[src/rtl/pipe_pkg.sv]
// Shared types and defaults for the parametrised pipeline stage register.
// Latency: n/a (types, constants and a pure helper function only).
// Backpressure: n/a.
package pipe_pkg;

    // Occupancy of the stage: nothing held, main entry only, main plus skid.
    typedef enum logic [1:0] {
        EMPTY = 2'd0,
        FULL  = 2'd1,
        SKID  = 2'd2
    } pipe_state_t;

    // Default geometry of a decode-to-execute entry.
    localparam int D_SIZE_DEF  = 32;
    localparam int OPC_W_DEF   = 7;
    localparam int DST_W_DEF   = 3;
    localparam int N_OPS_DEF   = 2;

    // Opcode that downstream decoders treat as "do nothing".
    localparam int NOP_OPC_DEF = 0;

    // Payload layout at the default geometry. The stage builds the same layout
    // from its own parameters so that other widths keep identical field order.
    typedef struct packed {
        logic [OPC_W_DEF-1:0]            opcode;
        logic [DST_W_DEF-1:0]            destination;
        logic [N_OPS_DEF*D_SIZE_DEF-1:0] operands;
    } pipe_payload_t;

    // Number of valid entries held (0, 1 or 2).
    function automatic logic [1:0] entry_count(input logic main_vld, input logic skid_vld);
        return {1'b0, main_vld} + {1'b0, skid_vld};
    endfunction

endpackage

[src/rtl/pipe_entry_reg.sv]
// Payload-plus-valid holding register with load and clear.
// Latency: 1 cycle from load to q/vld.
// Backpressure: none; the owner decides when to load or clear.
module pipe_entry_reg #(
    parameter int W = 8
) (
    input  logic         clk,
    input  logic         rst,
    input  logic         load,
    input  logic         clear,
    input  logic [W-1:0] d,
    output logic         vld,
    output logic [W-1:0] q
);

    // Clear wipes the payload too, so a dropped entry leaves no stale data behind.
    always_ff @(posedge clk) begin
        if (rst || clear) begin
            vld <= 1'b0;
            q   <= '0;
        end else if (load) begin
            vld <= 1'b1;
            q   <= d;
        end
    end

endmodule

[src/rtl/pipe_stage_skid.sv]
// Pipeline stage register with a 2-entry skid so that in_ready is a pure register decode.
// Latency: 1 cycle from accepted input to out_valid; 1 entry/cycle while not halted.
// Backpressure: halt stalls the output; in_ready drops once the skid entry is occupied.
module pipe_stage_skid
    import pipe_pkg::*;
#(
    parameter int                 D_SIZE          = D_SIZE_DEF,
    parameter int                 OPC_W           = OPC_W_DEF,
    parameter int                 DST_W           = DST_W_DEF,
    parameter int                 N_OPS           = N_OPS_DEF,
    parameter logic [OPC_W-1:0]   NOP_OPC         = OPC_W'(NOP_OPC_DEF),
    parameter bit                 FLUSH_OVER_HALT = 1'b1,
    parameter int                 CNT_W           = 8
) (
    input  logic                    clk,
    input  logic                    rst,
    input  logic                    in_valid,
    output logic                    in_ready,
    input  logic                    bubble,
    input  logic [OPC_W-1:0]        in_opcode,
    input  logic [DST_W-1:0]        in_destination,
    input  logic [N_OPS*D_SIZE-1:0] in_operands,
    input  logic                    halt,
    input  logic                    flush,
    output logic                    out_valid,
    output logic [OPC_W-1:0]        out_opcode,
    output logic [DST_W-1:0]        out_destination,
    output logic [N_OPS*D_SIZE-1:0] out_operands,
    output logic [CNT_W-1:0]        flush_drops
);

    typedef struct packed {
        logic [OPC_W-1:0]        opcode;
        logic [DST_W-1:0]        destination;
        logic [N_OPS*D_SIZE-1:0] operands;
    } payload_t;

    localparam int PAY_W = $bits(payload_t);

    pipe_state_t state;
    pipe_state_t state_nxt;

    payload_t in_pay;
    payload_t main_d;
    payload_t main_q;
    payload_t skid_q;
    logic     main_vld;
    logic     skid_vld;
    logic     main_load;
    logic     main_clr;
    logic     skid_load;
    logic     skid_clr;

    logic     halt_eff;
    logic     flush_eff;
    logic     accept;
    logic     out_fire;

    logic [CNT_W:0] drop_sum;

    assign in_pay = '{opcode: in_opcode, destination: in_destination, operands: in_operands};

    // Flush either wins outright or, when halt has priority, is deferred until halt drops.
    assign flush_eff = flush & (FLUSH_OVER_HALT | ~halt);
    assign halt_eff  = FLUSH_OVER_HALT ? (halt & ~flush) : halt;

    assign in_ready  = (state != SKID);
    assign out_valid = main_vld;
    assign out_fire  = main_vld & ~halt_eff;

    // Any asserted flush blocks acceptance: an effective flush discards the cycle's
    // input, and a deferred flush is a complete hold so nothing may slip into the skid.
    assign accept    = in_valid & ~bubble & in_ready & ~flush;

    // Next-state and entry-register controls; skid always drains into main so order stays FIFO.
    always_comb begin
        state_nxt = state;
        main_load = 1'b0;
        main_clr  = 1'b0;
        skid_load = 1'b0;
        skid_clr  = 1'b0;
        main_d    = in_pay;
        if (flush_eff) begin
            state_nxt = EMPTY;
            main_clr  = 1'b1;
            skid_clr  = 1'b1;
        end else begin
            case (state)
                EMPTY: begin
                    if (accept) begin
                        main_load = 1'b1;
                        state_nxt = FULL;
                    end
                end
                FULL: begin
                    if (accept && out_fire) begin
                        main_load = 1'b1;
                    end else if (accept) begin
                        skid_load = 1'b1;
                        state_nxt = SKID;
                    end else if (out_fire) begin
                        main_clr  = 1'b1;
                        state_nxt = EMPTY;
                    end
                end
                SKID: begin
                    if (out_fire) begin
                        main_d    = skid_q;
                        main_load = 1'b1;
                        skid_clr  = 1'b1;
                        state_nxt = FULL;
                    end
                end
                default: begin
                    state_nxt = EMPTY;
                    main_clr  = 1'b1;
                    skid_clr  = 1'b1;
                end
            endcase
        end
    end

    // Occupancy register; in_ready is decoded from this alone, so halt never reaches it combinationally.
    always_ff @(posedge clk) begin
        if (rst) begin
            state <= EMPTY;
        end else begin
            state <= state_nxt;
        end
    end

    pipe_entry_reg #(.W(PAY_W)) u_main (
        .clk   (clk),
        .rst   (rst),
        .load  (main_load),
        .clear (main_clr),
        .d     (main_d),
        .vld   (main_vld),
        .q     (main_q)
    );

    pipe_entry_reg #(.W(PAY_W)) u_skid (
        .clk   (clk),
        .rst   (rst),
        .load  (skid_load),
        .clear (skid_clr),
        .d     (in_pay),
        .vld   (skid_vld),
        .q     (skid_q)
    );

    assign drop_sum = {1'b0, flush_drops} + (CNT_W+1)'(entry_count(main_vld, skid_vld));

    // Saturating count of valid entries thrown away by flush; reset discards are not counted.
    always_ff @(posedge clk) begin
        if (rst) begin
            flush_drops <= '0;
        end else if (flush_eff) begin
            flush_drops <= drop_sum[CNT_W] ? '1 : drop_sum[CNT_W-1:0];
        end
    end

    // An empty stage presents a canonical NOP so consumers need not look at out_valid.
    assign out_opcode      = main_vld ? main_q.opcode      : NOP_OPC;
    assign out_destination = main_vld ? main_q.destination : '0;
    assign out_operands    = main_vld ? main_q.operands    : '0;

endmodule

[config.mk]
export PLATFORM = asap7
export DESIGN_NAME = pipe_stage_skid
export DESIGN_NICKNAME = d
export VERILOG_FILES = /design/src/rtl/pipe_pkg.sv /design/src/rtl/pipe_entry_reg.sv /design/src/rtl/pipe_stage_skid.sv
export SDC_FILE = /design/constraint.sdc
export NUM_CORES = 1
export LEC_CHECK = 0
export BUFFER_PORTS_ARGS = -buffer_cell BUFx2_ASAP7_75t_R
export CAP_MARGIN = 25
export CORE_MARGIN = 0.75
export CORE_UTILIZATION = 56
export CORNER = BC
export CTS_CLUSTER_SIZE = 20
export DETAILED_ROUTE_END_ITERATION = 6
export PLACE_DENSITY = 0.82
export SLEW_MARGIN = 0
export SYNTH_ARGS = -nofsm -noshare
export SYNTH_HDL_FRONTEND = slang
export SYNTH_SLANG_ARGS = --single-unit
[constraint.sdc]
# times in ps, capacitances in fF
create_clock -name clk -period 225 [get_ports clk]
set_input_delay 0 -clock clk [delete_from_list [all_inputs] [get_ports clk]]
set_output_delay 0 -clock clk [all_outputs]
set_load 2 [all_outputs]
==> impl_metrics.py, run 1 <==
metrics = {
    "cells_and_area": {
        "layout.nets": 1351,
        "final_area_um2": 151,
        "multiInputGateArea_um2": 56.7,
        "antenna_cells": 0,
        "drive_gt1_share_pct": 61.3,
        "area.sequential_um2": 46.7,
        "num-fill-cells": 756,
        "utilization_pct": 78.5,
        "area_growth_pct": 37.8,
        "fin_cells": 1385,
    },
    "clock_tree": {
        "cts_tree": "done",
        "clkLatencyLatePin_ps": 62,
        "cts_setup_buffers": 0,
        "cts_sinks": 160,
        "clk_pin_slew_ps": 14,
        "numCtsBuffers": 17,
        "root_buffer": "BUFx4",
        "cts.path.max_buffers": 2,
        "h-tree-depth": 4,
    },
    "route": {
        "vias": 9282,
        "vias_per_cell": 6.70,
        "wl_per_cell_um": 1.77,
        "drt_pass1_iterations": 5,
        "postRouteWirelength_um": 2450,
        "ant_nets": 0,
        "route.detailed.drc": 0,
        "drtIter0Drc": 180,
    },
    "yosys": {
        "synthesis.nets": 905,
        "seq_area_frac_synth_pct": 42.5,
        "avgSynthCellArea_um2": 0.133,
        "synthesis.area_um2": 110,
        "yosys_warnings": 1,
        "synth_cell_types": 24,
        "syn_inst": 824,
        "ys_seq_elements": 160,
    },
    "place": {
        "io_buffers": 163,
        "dp_hpwl_um": 1330,
        "placed_area_um2": 122,
        "placed_cells": 1041,
        "post-place-ws_ps": 15.4,
        "gp_congestion": 0.552,
    },
    "timing": {
        "finalSetupViolCount": 39,
        "period_needed_ps": 235,
        "fin_ws_ps": -9.85,
        "max_freq_ghz": 4.26,
        "tightest_slew_ps": 143,
        "rsz0062_at_grt": "true",
        "finClkSkew_ps": 4.48,
        "drv_slew": 0,
        "timing.final.hold_violations": 0,
        "slew_headroom_pct": 55.4,
        "fin_tns_setup_ps": -164,
        "min_period_over_period_pct": 104,
    },
    "setup_path": {
        "startpoint_type": "register",
        "cp_slowest_cell": "DFFHQNx1",
        "crit_required_ps": 277,
        "worstPathArrival_ps": 286,
        "crit_buf_inv": 2,
        "cp_top_family": "simple AND/OR/NAND/NOR gates",
        "path_cells": "INVx1, AND5x2, AOI21x1, BUFx24, NAND2x1, OA211x2",
        "slowest_delay_ps": 45,
        "crit_fanout": 70,
        "path_class": "reg2reg",
        "endpoint_kind": "register",
    },
    "pwr": {
        "leakagePower_nw": 101,
        "p_per_area_nw_per_um2": 16300,
        "max-vdd-ir-drop_uv": 6960,
    },
    "grt": {
        "grt_pass1_vias": 8361,
        "grt_remaining_overflow": 0,
        "grt_use_total_pct": 11.2,
        "grt_first_pass_wirelength_um": 3650,
        "grt_max_degree": 76,
    },
    "status": {
        "violations": "setup timing",
        "status": "finished with violations",
    },
    "die": {
        "fp.dieH_um": 15.5,
        "coreArea_um2": 193,
        "io_pins": 164,
        "row_count": 51,
        "dieWidth_um": 15.5,
        "start_util_pct": 57.0,
        "die_area_um2": 240,
    },
    "flow_run": {
        "drv_cap": 0,
    },
    "hold_path": {
        "hp-class": "in2reg",
    },
}
## area by class of cell
cell class,instances,area share [%]
well taps,102,1.97
multi-input cells,569,37.5
repair buffers,502,25.1
clock inverters,7,0.579
clock buffers,25,3.42
inverters,20,0.608
flip-flops and latches,160,30.9
## layout by cell type, fill, tap and decap left out, drive strengths merged, types with 2 or more instances in the layout
cell type    n
BUF        527
DFFHQN     160
INV         26
AO21         4
OA211      150
NAND2      226
AOI21        4
NOR2        79
OR3          6
AND2         4
AOI211       2
AND3         2
OA21        85
## registers in the layout, indices dropped and copies added (netlist names)
signal       cells
u_skid.vld       1
u_main.q        74
u_main.vld       1
u_skid.q        74
flush_drops      8
state            2
## worst paths after layout
check,startpoint,slack (ps),cells past startpoint,endpoint
setup / recovery,state[1]$_SDFFE_PP0P_,-10,6,u_main.q[39]$_SDFFE_PP0P_
hold / removal,in_opcode[0],6,6,u_skid.q[67]$_SDFFE_PP0P_
setup reg to reg,state[1]$_SDFFE_PP0P_,-10,6,u_main.q[39]$_SDFFE_PP0P_
hold reg to reg,flush_drops[7]$_SDFFE_PP0P_,44,1,flush_drops[6]$_SDFFE_PP0P_
## power by group
part / total [mW] / leakage (nW) / internal [mW] / switching, mW
clock network: 1.11 / 5.44 / 0.660 / 0.448
logic: 0.257 / 68.8 / 0.154 / 0.103
registers: 1.10 / 26.4 / 1.09 / 0.0121
total: 2.47 / 101 / 1.91 / 0.563
## cells by family after synthesis
group / count (synthesis) / share of synthesized area [%]
buffers and inverters: 95 / 6.26
AND/OR/NAND/NOR: 322 / 26.0
adder cells (fa/ha/maj): 1 / 0.186
flip-flops: 160 / 42.5
AO/OA/AOI/OAI: 245 / 24.9
XOR/XNOR: 1 / 0.146
## synthesized netlist by cell type (all sizes together)
master / count / area share [%]
OR4: 1 / 0.093
OA21: 85 / 7.9
AO21: 4 / 0.32
NOR2: 79 / 6.3
OR3: 6 / 0.48
AND2: 4 / 0.32
AND5: 1 / 0.27
BUF: 75 / 5.4
NAND2: 226 / 18
AND3: 2 / 0.16
XNOR2: 1 / 0.15
AOI21: 4 / 0.43
OA211: 150 / 16
OR2: 1 / 0.080
AOI211: 2 / 0.32
INV: 20 / 0.84
FA: 1 / 0.19
NAND3: 1 / 0.15
DFFHQN: 160 / 43
AND4: 1 / 0.093
## metrics by stage
step           hold WS (ps)  power, mW
6_report               6.41       2.47
5_1_grt                4.19       2.51
4_1_cts               -40.0       2.43
3_5_place_dp           18.5       1.30
3_3_place_gp           18.4       1.30
2_1_floorplan          11.1       1.25
## per-layer routing
layer	vias up	wire length (µm)	global-route usage (%)
M1	3691	-	-
M5	2	92	3.56
M4	122	224	3.00
M3	563	1290	23.2
M7	-	0	0
M6	0	0	0
M2	4904	844	24.7
## worst reg2reg max path: stages (launching register included)
cell	delay [ps]
DFFHQNx1	45
INVx1	20
AND5x2	34
AOI21x1	15
BUFx24	29
NAND2x1	60
OA211x2	22
## timing repair
| action | in CTS | in global routing |
|---|---|---|
| endpoints found under the hold margin | 158 | 150 |
| hold buffers | 216 | 96 |
| gates resized for setup | 1 | 9 |
| endpoints found under the setup margin | 21 | 54 |
Power figures use the tool's default switching activity.
==> inputs of run 2 (changes only) <==
--- a/config.mk
+++ b/config.mk
@@ -13,6 +13,7 @@
 export CTS_CLUSTER_SIZE = 20
 export DETAILED_ROUTE_END_ITERATION = 6
 export PLACE_DENSITY = 0.82
+export SKIP_CTS_REPAIR_TIMING = 1
 export SLEW_MARGIN = 0
 export SYNTH_ARGS = -nofsm -noshare
 export SYNTH_HDL_FRONTEND = slang
==> constraint.sdc (replaced) <==
# times in ps, capacitances in fF
create_clock -name clk -period 243 [get_ports clk]
set_input_delay 0 -clock clk [delete_from_list [all_inputs] [get_ports clk]]
set_output_delay 0 -clock clk [all_outputs]
set_load 0.5 [all_outputs]
==> run 2 against run 1 <==
Compared with the run above:
- the run ends with hold timing, setup timing unresolved
- worst hold slack lost 45 ps
- final cell count is 7.7% lower
- worst setup slack got worse by 9.8 ps
- critical endpoint is now u_main.q[30]$_SDFFE_PP0P_
- largest cell class unchanged
==> impl_metrics.py, run 2 (same netlist as run 1, synthesis figures left out) <==
metrics = {
    "status": {
        "status": "finished with violations",
        "violations": "hold timing, setup timing",
    },
    "cells_and_area": {
        "most-common-layout-cells": "BUFx2 (382), NAND2x1 (226), DFFHQNx1 (159)",
        "utilization_pct": 74.1,
        "fin_cells": 1279,
        "num-fill-cells": 896,
        "antenna_cells": 0,
        "top_regs": "u_main.q (74), u_skid.q (74), flush_drops (8)",
        "drive_gt1_share_pct": 57.3,
        "area_growth_pct": 30.1,
        "layout.nets": 1245,
        "final_common_cell": "BUFx2",
    },
    "place": {
        "placed_cells": 1033,
        "io_buffers": 163,
        "gp_congestion": 0.543,
        "dp_hpwl_um": 1310,
        "post-place-ws_ps": 35.7,
    },
    "hold_path": {
        "whs_endpoint": "u_skid.q[40]$_SDFFE_PP0P_",
        "hp-class": "in2reg",
        "hold_depth": 2,
        "hp-start": "in_operands[40]",
    },
    "timing": {
        "min_period_over_period_pct": 108,
        "fin_tns_setup_ps": -201,
        "holdWs_ps": -38.5,
        "fin_ws_ps": -19.7,
        "drv_slew": 0,
        "finalSetupViolCount": 20,
        "period_needed_ps": 263,
        "tightest_slew_ps": 211,
        "slew_headroom_pct": 34.2,
        "finClkSkew_ps": 3.72,
        "timing.final.hold_violations": 132,
        "max_freq_ghz": 3.81,
    },
    "grt": {
        "use_m4_pct": 3.06,
        "grt_first_pass_wirelength_um": 3210,
        "m3_usage_pct": 18.3,
        "grt_max_degree": 149,
        "grt_busiest_layer": "M2",
        "grt_pass1_vias": 6988,
        "use_m2_pct": 23.8,
        "grt_remaining_overflow": 0,
        "grt_use_total_pct": 9.99,
    },
    "route": {
        "vias_per_cell": 6.67,
        "m2Wirelength_um": 828,
        "drt_pass1_iterations": 4,
        "route.detailed.drc": 0,
        "vias": 8528,
        "postRouteWirelength_um": 2160,
        "wl_m3_um": 1060,
        "dr_wl_m4_um": 193,
        "drtIter0Drc": 239,
        "ant_nets": 0,
        "wl_per_cell_um": 1.69,
    },
    "pwr": {
        "cellInternalPower_mw": 1.70,
        "pwr-share-comb_pct": 9.2,
        "p_clk_share_pct": 44.0,
        "p_per_area_nw_per_um2": 15300,
        "netSwitchingFraction_pct": 22.1,
        "leakagePower_nw": 94.9,
        "pwr-share-seq_pct": 46.7,
        "max-vdd-ir-drop_uv": 5830,
        "switchingPower_uw": 482,
    },
    "clock_tree": {
        "clk_pin_slew_ps": 12,
        "clkLatencyLatePin_ps": 62,
        "h-tree-depth": 4,
        "cts.path.max_buffers": 2,
        "numCtsBuffers": 17,
        "cts_sinks": 160,
        "root_buffer": "BUFx4",
        "cts_tree": "done",
    },
    "setup_path": {
        "startpoint_type": "register",
        "r2r_start": "state[1]$_SDFFE_PP0P_",
        "reg2reg_slack_ps": -20,
        "crit_fanout": 148,
        "worstPathArrival_ps": 315,
        "path_class": "reg2reg",
        "crit_required_ps": 295,
        "r2r_cells": 6,
        "worst_r2r_endpoint": "u_main.q[30]$_SDFFE_PP0P_",
        "slowest_delay_ps": 44,
        "cp_slowest_cell": "DFFHQNx1",
        "endpoint_kind": "register",
        "path_cells": "INVx1, AND5x2, BUFx24, NAND2x1, OA21x2, OA211x2",
    },
    "die": {
        "dieWidth_um": 15.5,
        "io_pins": 164,
        "die_area_um2": 240,
        "row_count": 51,
        "start_util_pct": 57.0,
        "fp.dieH_um": 15.5,
        "coreArea_um2": 193,
    },
    "flow_run": {
        "drv_cap": 0,
    },
}
run 2: cell count changes in the layout (fill, tap and decap cells not counted), moves of 3 or more:
cell	before	now
BUFx4f	4	1
NAND2x2	6	0
BUFx3	15	7
NAND2x1	220	226
BUFx2	475	382
run 2: cell type report:
cell class	count	area, µm²	share of cell area [%]
sequential	160	46.7	32.7
tap	102	2.97	2.08
inverter	20	0.919	0.644
timing repair buffer	396	30.4	21.3
clock buffer	26	4.96	3.47
multi-input combinational	569	56.3	39.5
clock inverter	6	0.496	0.347
run 2: per-stage QoR:
stage	hold WS [ps]	total power [mW]	area, µm²
4_1_cts	-47.5	2.14	127
3_5_place_dp	18.8	1.20	122
5_1_grt	-41.2	2.23	143
3_3_place_gp	18.4	1.20	122
2_1_floorplan	11.1	1.16	110
6_report	-38.5	2.19	143
run 2: worst max-delay path by stage:
| stage | from | endpoint | depth (start not counted) |
|---|---|---|---|
| after global placement | state[1]$_SDFFE_PP0P_ | u_main.q[36]$_SDFFE_PP0P_ | 5 |
| final | state[1]$_SDFFE_PP0P_ | u_main.q[30]$_SDFFE_PP0P_ | 6 |
| after floorplan | u_main.vld$_SDFFE_PP0P_ | u_main.q[2]$_SDFFE_PP0P_ | 8 |
| after global routing | u_main.vld$_SDFFE_PP0P_ | out_operands[41] | 3 |
| after CTS | u_main.vld$_SDFFE_PP0P_ | out_operands[5] | 3 |
| after detailed placement | state[1]$_SDFFE_PP0P_ | u_main.q[31]$_SDFFE_PP0P_ | 5 |
run 2: power by group through the flow:
stage          Combinational, mW  Sequential (mW)  Clock (mW)
3_5_place_dp               0.148             1.05           0
6_report                   0.201             1.02       0.963
4_1_cts                    0.149             1.02       0.971
5_1_grt                    0.211             1.02        1.00
2_1_floorplan              0.103             1.05           0
3_3_place_gp               0.147             1.05           0
run 2: critical path: cells and delay by family (launching register included):
family	cells	cell delay, ps
AO/OA/AOI/OAI	2	39
flip-flops	1	44
buffers and inverters	2	45
AND/OR/NAND/NOR	2	59
run 2: layer usage:
metal	up-vias	part of all wire, %
M1	3478	-
M2	4432	38
M3	503	49
M4	115	8.9
M5	0	3.6
M6	0	0
M7	-	0
==> inputs of run 3 (changes only) <==
--- a/config.mk
+++ b/config.mk
@@ -8,11 +8,11 @@
 export BUFFER_PORTS_ARGS = -buffer_cell BUFx2_ASAP7_75t_R
 export CAP_MARGIN = 25
 export CORE_MARGIN = 0.75
-export CORE_UTILIZATION = 56
+export CORE_UTILIZATION = 51
 export CORNER = BC
 export CTS_CLUSTER_SIZE = 20
 export DETAILED_ROUTE_END_ITERATION = 6
-export PLACE_DENSITY = 0.82
+export PLACE_DENSITY = 0.78
 export SKIP_CTS_REPAIR_TIMING = 1
 export SLEW_MARGIN = 0
 export SYNTH_ARGS = -nofsm -noshare
==> constraint.sdc (replaced) <==
# times in ps, capacitances in fF
create_clock -name clk -period 235 [get_ports clk]
set_input_delay 0 -clock clk [delete_from_list [all_inputs] [get_ports clk]]
set_output_delay 0 -clock clk [all_outputs]
set_load 0.5 [all_outputs]
==> run 3 against run 2 <==
Compared with the run above:
- the run still ends with hold timing, setup timing unresolved
- die area rose by 8.8%
- largest cell class unchanged
- worst hold slack got worse by 1.7 ps
- critical path depth unchanged
- register-to-register slack improved by 11 ps
- first-iteration DRC count fell by 54%
- utilization down 6.5 points
- worst setup slack improved by 11 ps
- largest power group unchanged
==> impl_metrics.py, run 3 (same netlist as run 1, synthesis figures left out) <==
metrics = {
    "status": {
        "status": "finished with violations",
        "violations": "hold timing, setup timing",
    },
    "setup_path": {
        "path_class": "reg2reg",
        "setup.worst_path.start": "state[1]$_SDFFE_PP0P_",
        "crit_fanout": 72,
        "r2r_start": "state[1]$_SDFFE_PP0P_",
        "startpoint_type": "register",
        "crit_required_ps": 287,
        "endpoint_kind": "register",
        "worstPathArrival_ps": 296,
    },
    "cells_and_area": {
        "antenna_cells": 0,
        "final_area_um2": 144,
        "drive_gt1_share_pct": 57.8,
        "final_common_cell": "BUFx2",
        "most-common-layout-cells": "BUFx2 (380), NAND2x1 (224), DFFHQNx1 (159)",
        "top_regs": "u_main.q (74), u_skid.q (74), flush_drops (8)",
        "area_growth_pct": 31.5,
        "layout.nets": 1254,
    },
    "route": {
        "wl_per_cell_um": 1.66,
        "drt_pass1_iterations": 3,
        "dr_wl_m4_um": 173,
        "m2Wirelength_um": 827,
        "wl_m3_um": 1080,
        "postRouteWirelength_um": 2150,
        "vias_per_cell": 6.56,
        "ant_nets": 0,
        "route.detailed.drc": 0,
        "drtIter0Drc": 109,
        "vias": 8492,
    },
    "flow_run": {
        "drv_cap": 0,
    },
    "grt": {
        "grt_pass1_vias": 7003,
        "grt_remaining_overflow": 0,
        "grt_use_total_pct": 9.09,
        "grt_first_pass_wirelength_um": 3160,
        "grt_max_degree": 76,
    },
    "pwr": {
        "max-vdd-ir-drop_uv": 5470,
        "p_per_area_nw_per_um2": 15700,
        "leakagePower_nw": 96.7,
    },
    "timing": {
        "fin_ws_ps": -8.82,
        "finalSetupViolCount": 14,
        "max_freq_ghz": 4.10,
        "period_needed_ps": 244,
        "slew_headroom_pct": 49.6,
        "drv_slew": 0,
        "tightest_slew_ps": 161,
        "timing.final.hold_violations": 147,
        "holdWs_ps": -40.1,
        "min_period_over_period_pct": 104,
        "finClkSkew_ps": 3.85,
    },
    "place": {
        "io_buffers": 163,
        "placed_area_um2": 122,
        "gp_congestion": 0.553,
        "dp_hpwl_um": 1310,
    },
    "clock_tree": {
        "h-tree-depth": 4,
        "cts_sinks": 160,
        "root_buffer": "BUFx4",
        "clkLatencyLatePin_ps": 62,
        "clk_pin_slew_ps": 14,
        "cts.path.max_buffers": 2,
        "numCtsBuffers": 17,
        "cts_tree": "done",
    },
    "hold_path": {
        "hp-class": "in2reg",
        "hp-start": "in_operands[19]",
    },
    "die": {
        "die_area_um2": 261,
        "dieWidth_um": 16.2,
        "io_pins": 164,
        "start_util_pct": 51.4,
        "row_count": 54,
        "coreArea_um2": 213,
        "fp.dieH_um": 16.2,
    },
}
run 3: final cells by class:
class,instances,area (µm²)
clock buffers,20,4.16
inverters,20,0.919
multi-input cells,569,56.4
fillers,1081,69.1
flip-flops and latches,160,46.7
clock inverters,12,1.79
repair buffers,405,31.1
well taps,108,3.15
run 3: stage by stage:
step | utilization (%) | setup TNS [ps] | power (mW) | cells | setup slack [ps]
after floorplan | - | 0 | 1.19 | 824 | 38.2
after global placement | 57.3 | 0 | 1.24 | 1045 | 21.5
after detailed placement | 57.3 | 0 | 1.24 | 1045 | 19.9
after CTS | 60.1 | 0 | 2.22 | 1077 | 2.81
after global routing | 67.6 | -77.6 | 2.32 | 1294 | -6.66
final | 67.6 | -69.0 | 2.27 | 1294 | -8.82
run 3: worst max-delay path: stages (launching register included):
cell	delay [ps]
DFFHQNx1	43
INVx1	18
AND5x2	33
AOI21x1	14
BUFx24	27
NAND2x1	25
OA211x2	23
run 3: power breakdown:
group	internal [mW]	leakage, nW	switching, mW
sequential	1.04	26.4	0.0110
clock	0.541	5.12	0.467
combinational	0.121	65.2	0.0861
run 3: per-layer routing:
layer  up-vias  track usage (%)  part of all wire [%]
M6           0                0                     0
M7           -                0                     0
M2        4492             20.4                    38
M5           0             3.24                   3.4
M3         390             17.5                    50
M4         114             3.59                   8.1
M1        3496                -                     -
run 3: worst paths after layout:
path                                  to  slack, ps  cells after the start
max reg2reg    u_main.q[41]$_SDFFE_PP0P_         -9                      6
min            u_skid.q[19]$_SDFFE_PP0P_        -40                      2
max            u_main.q[41]$_SDFFE_PP0P_         -9                      6
min reg2reg  flush_drops[6]$_SDFFE_PP0P_         43                      1
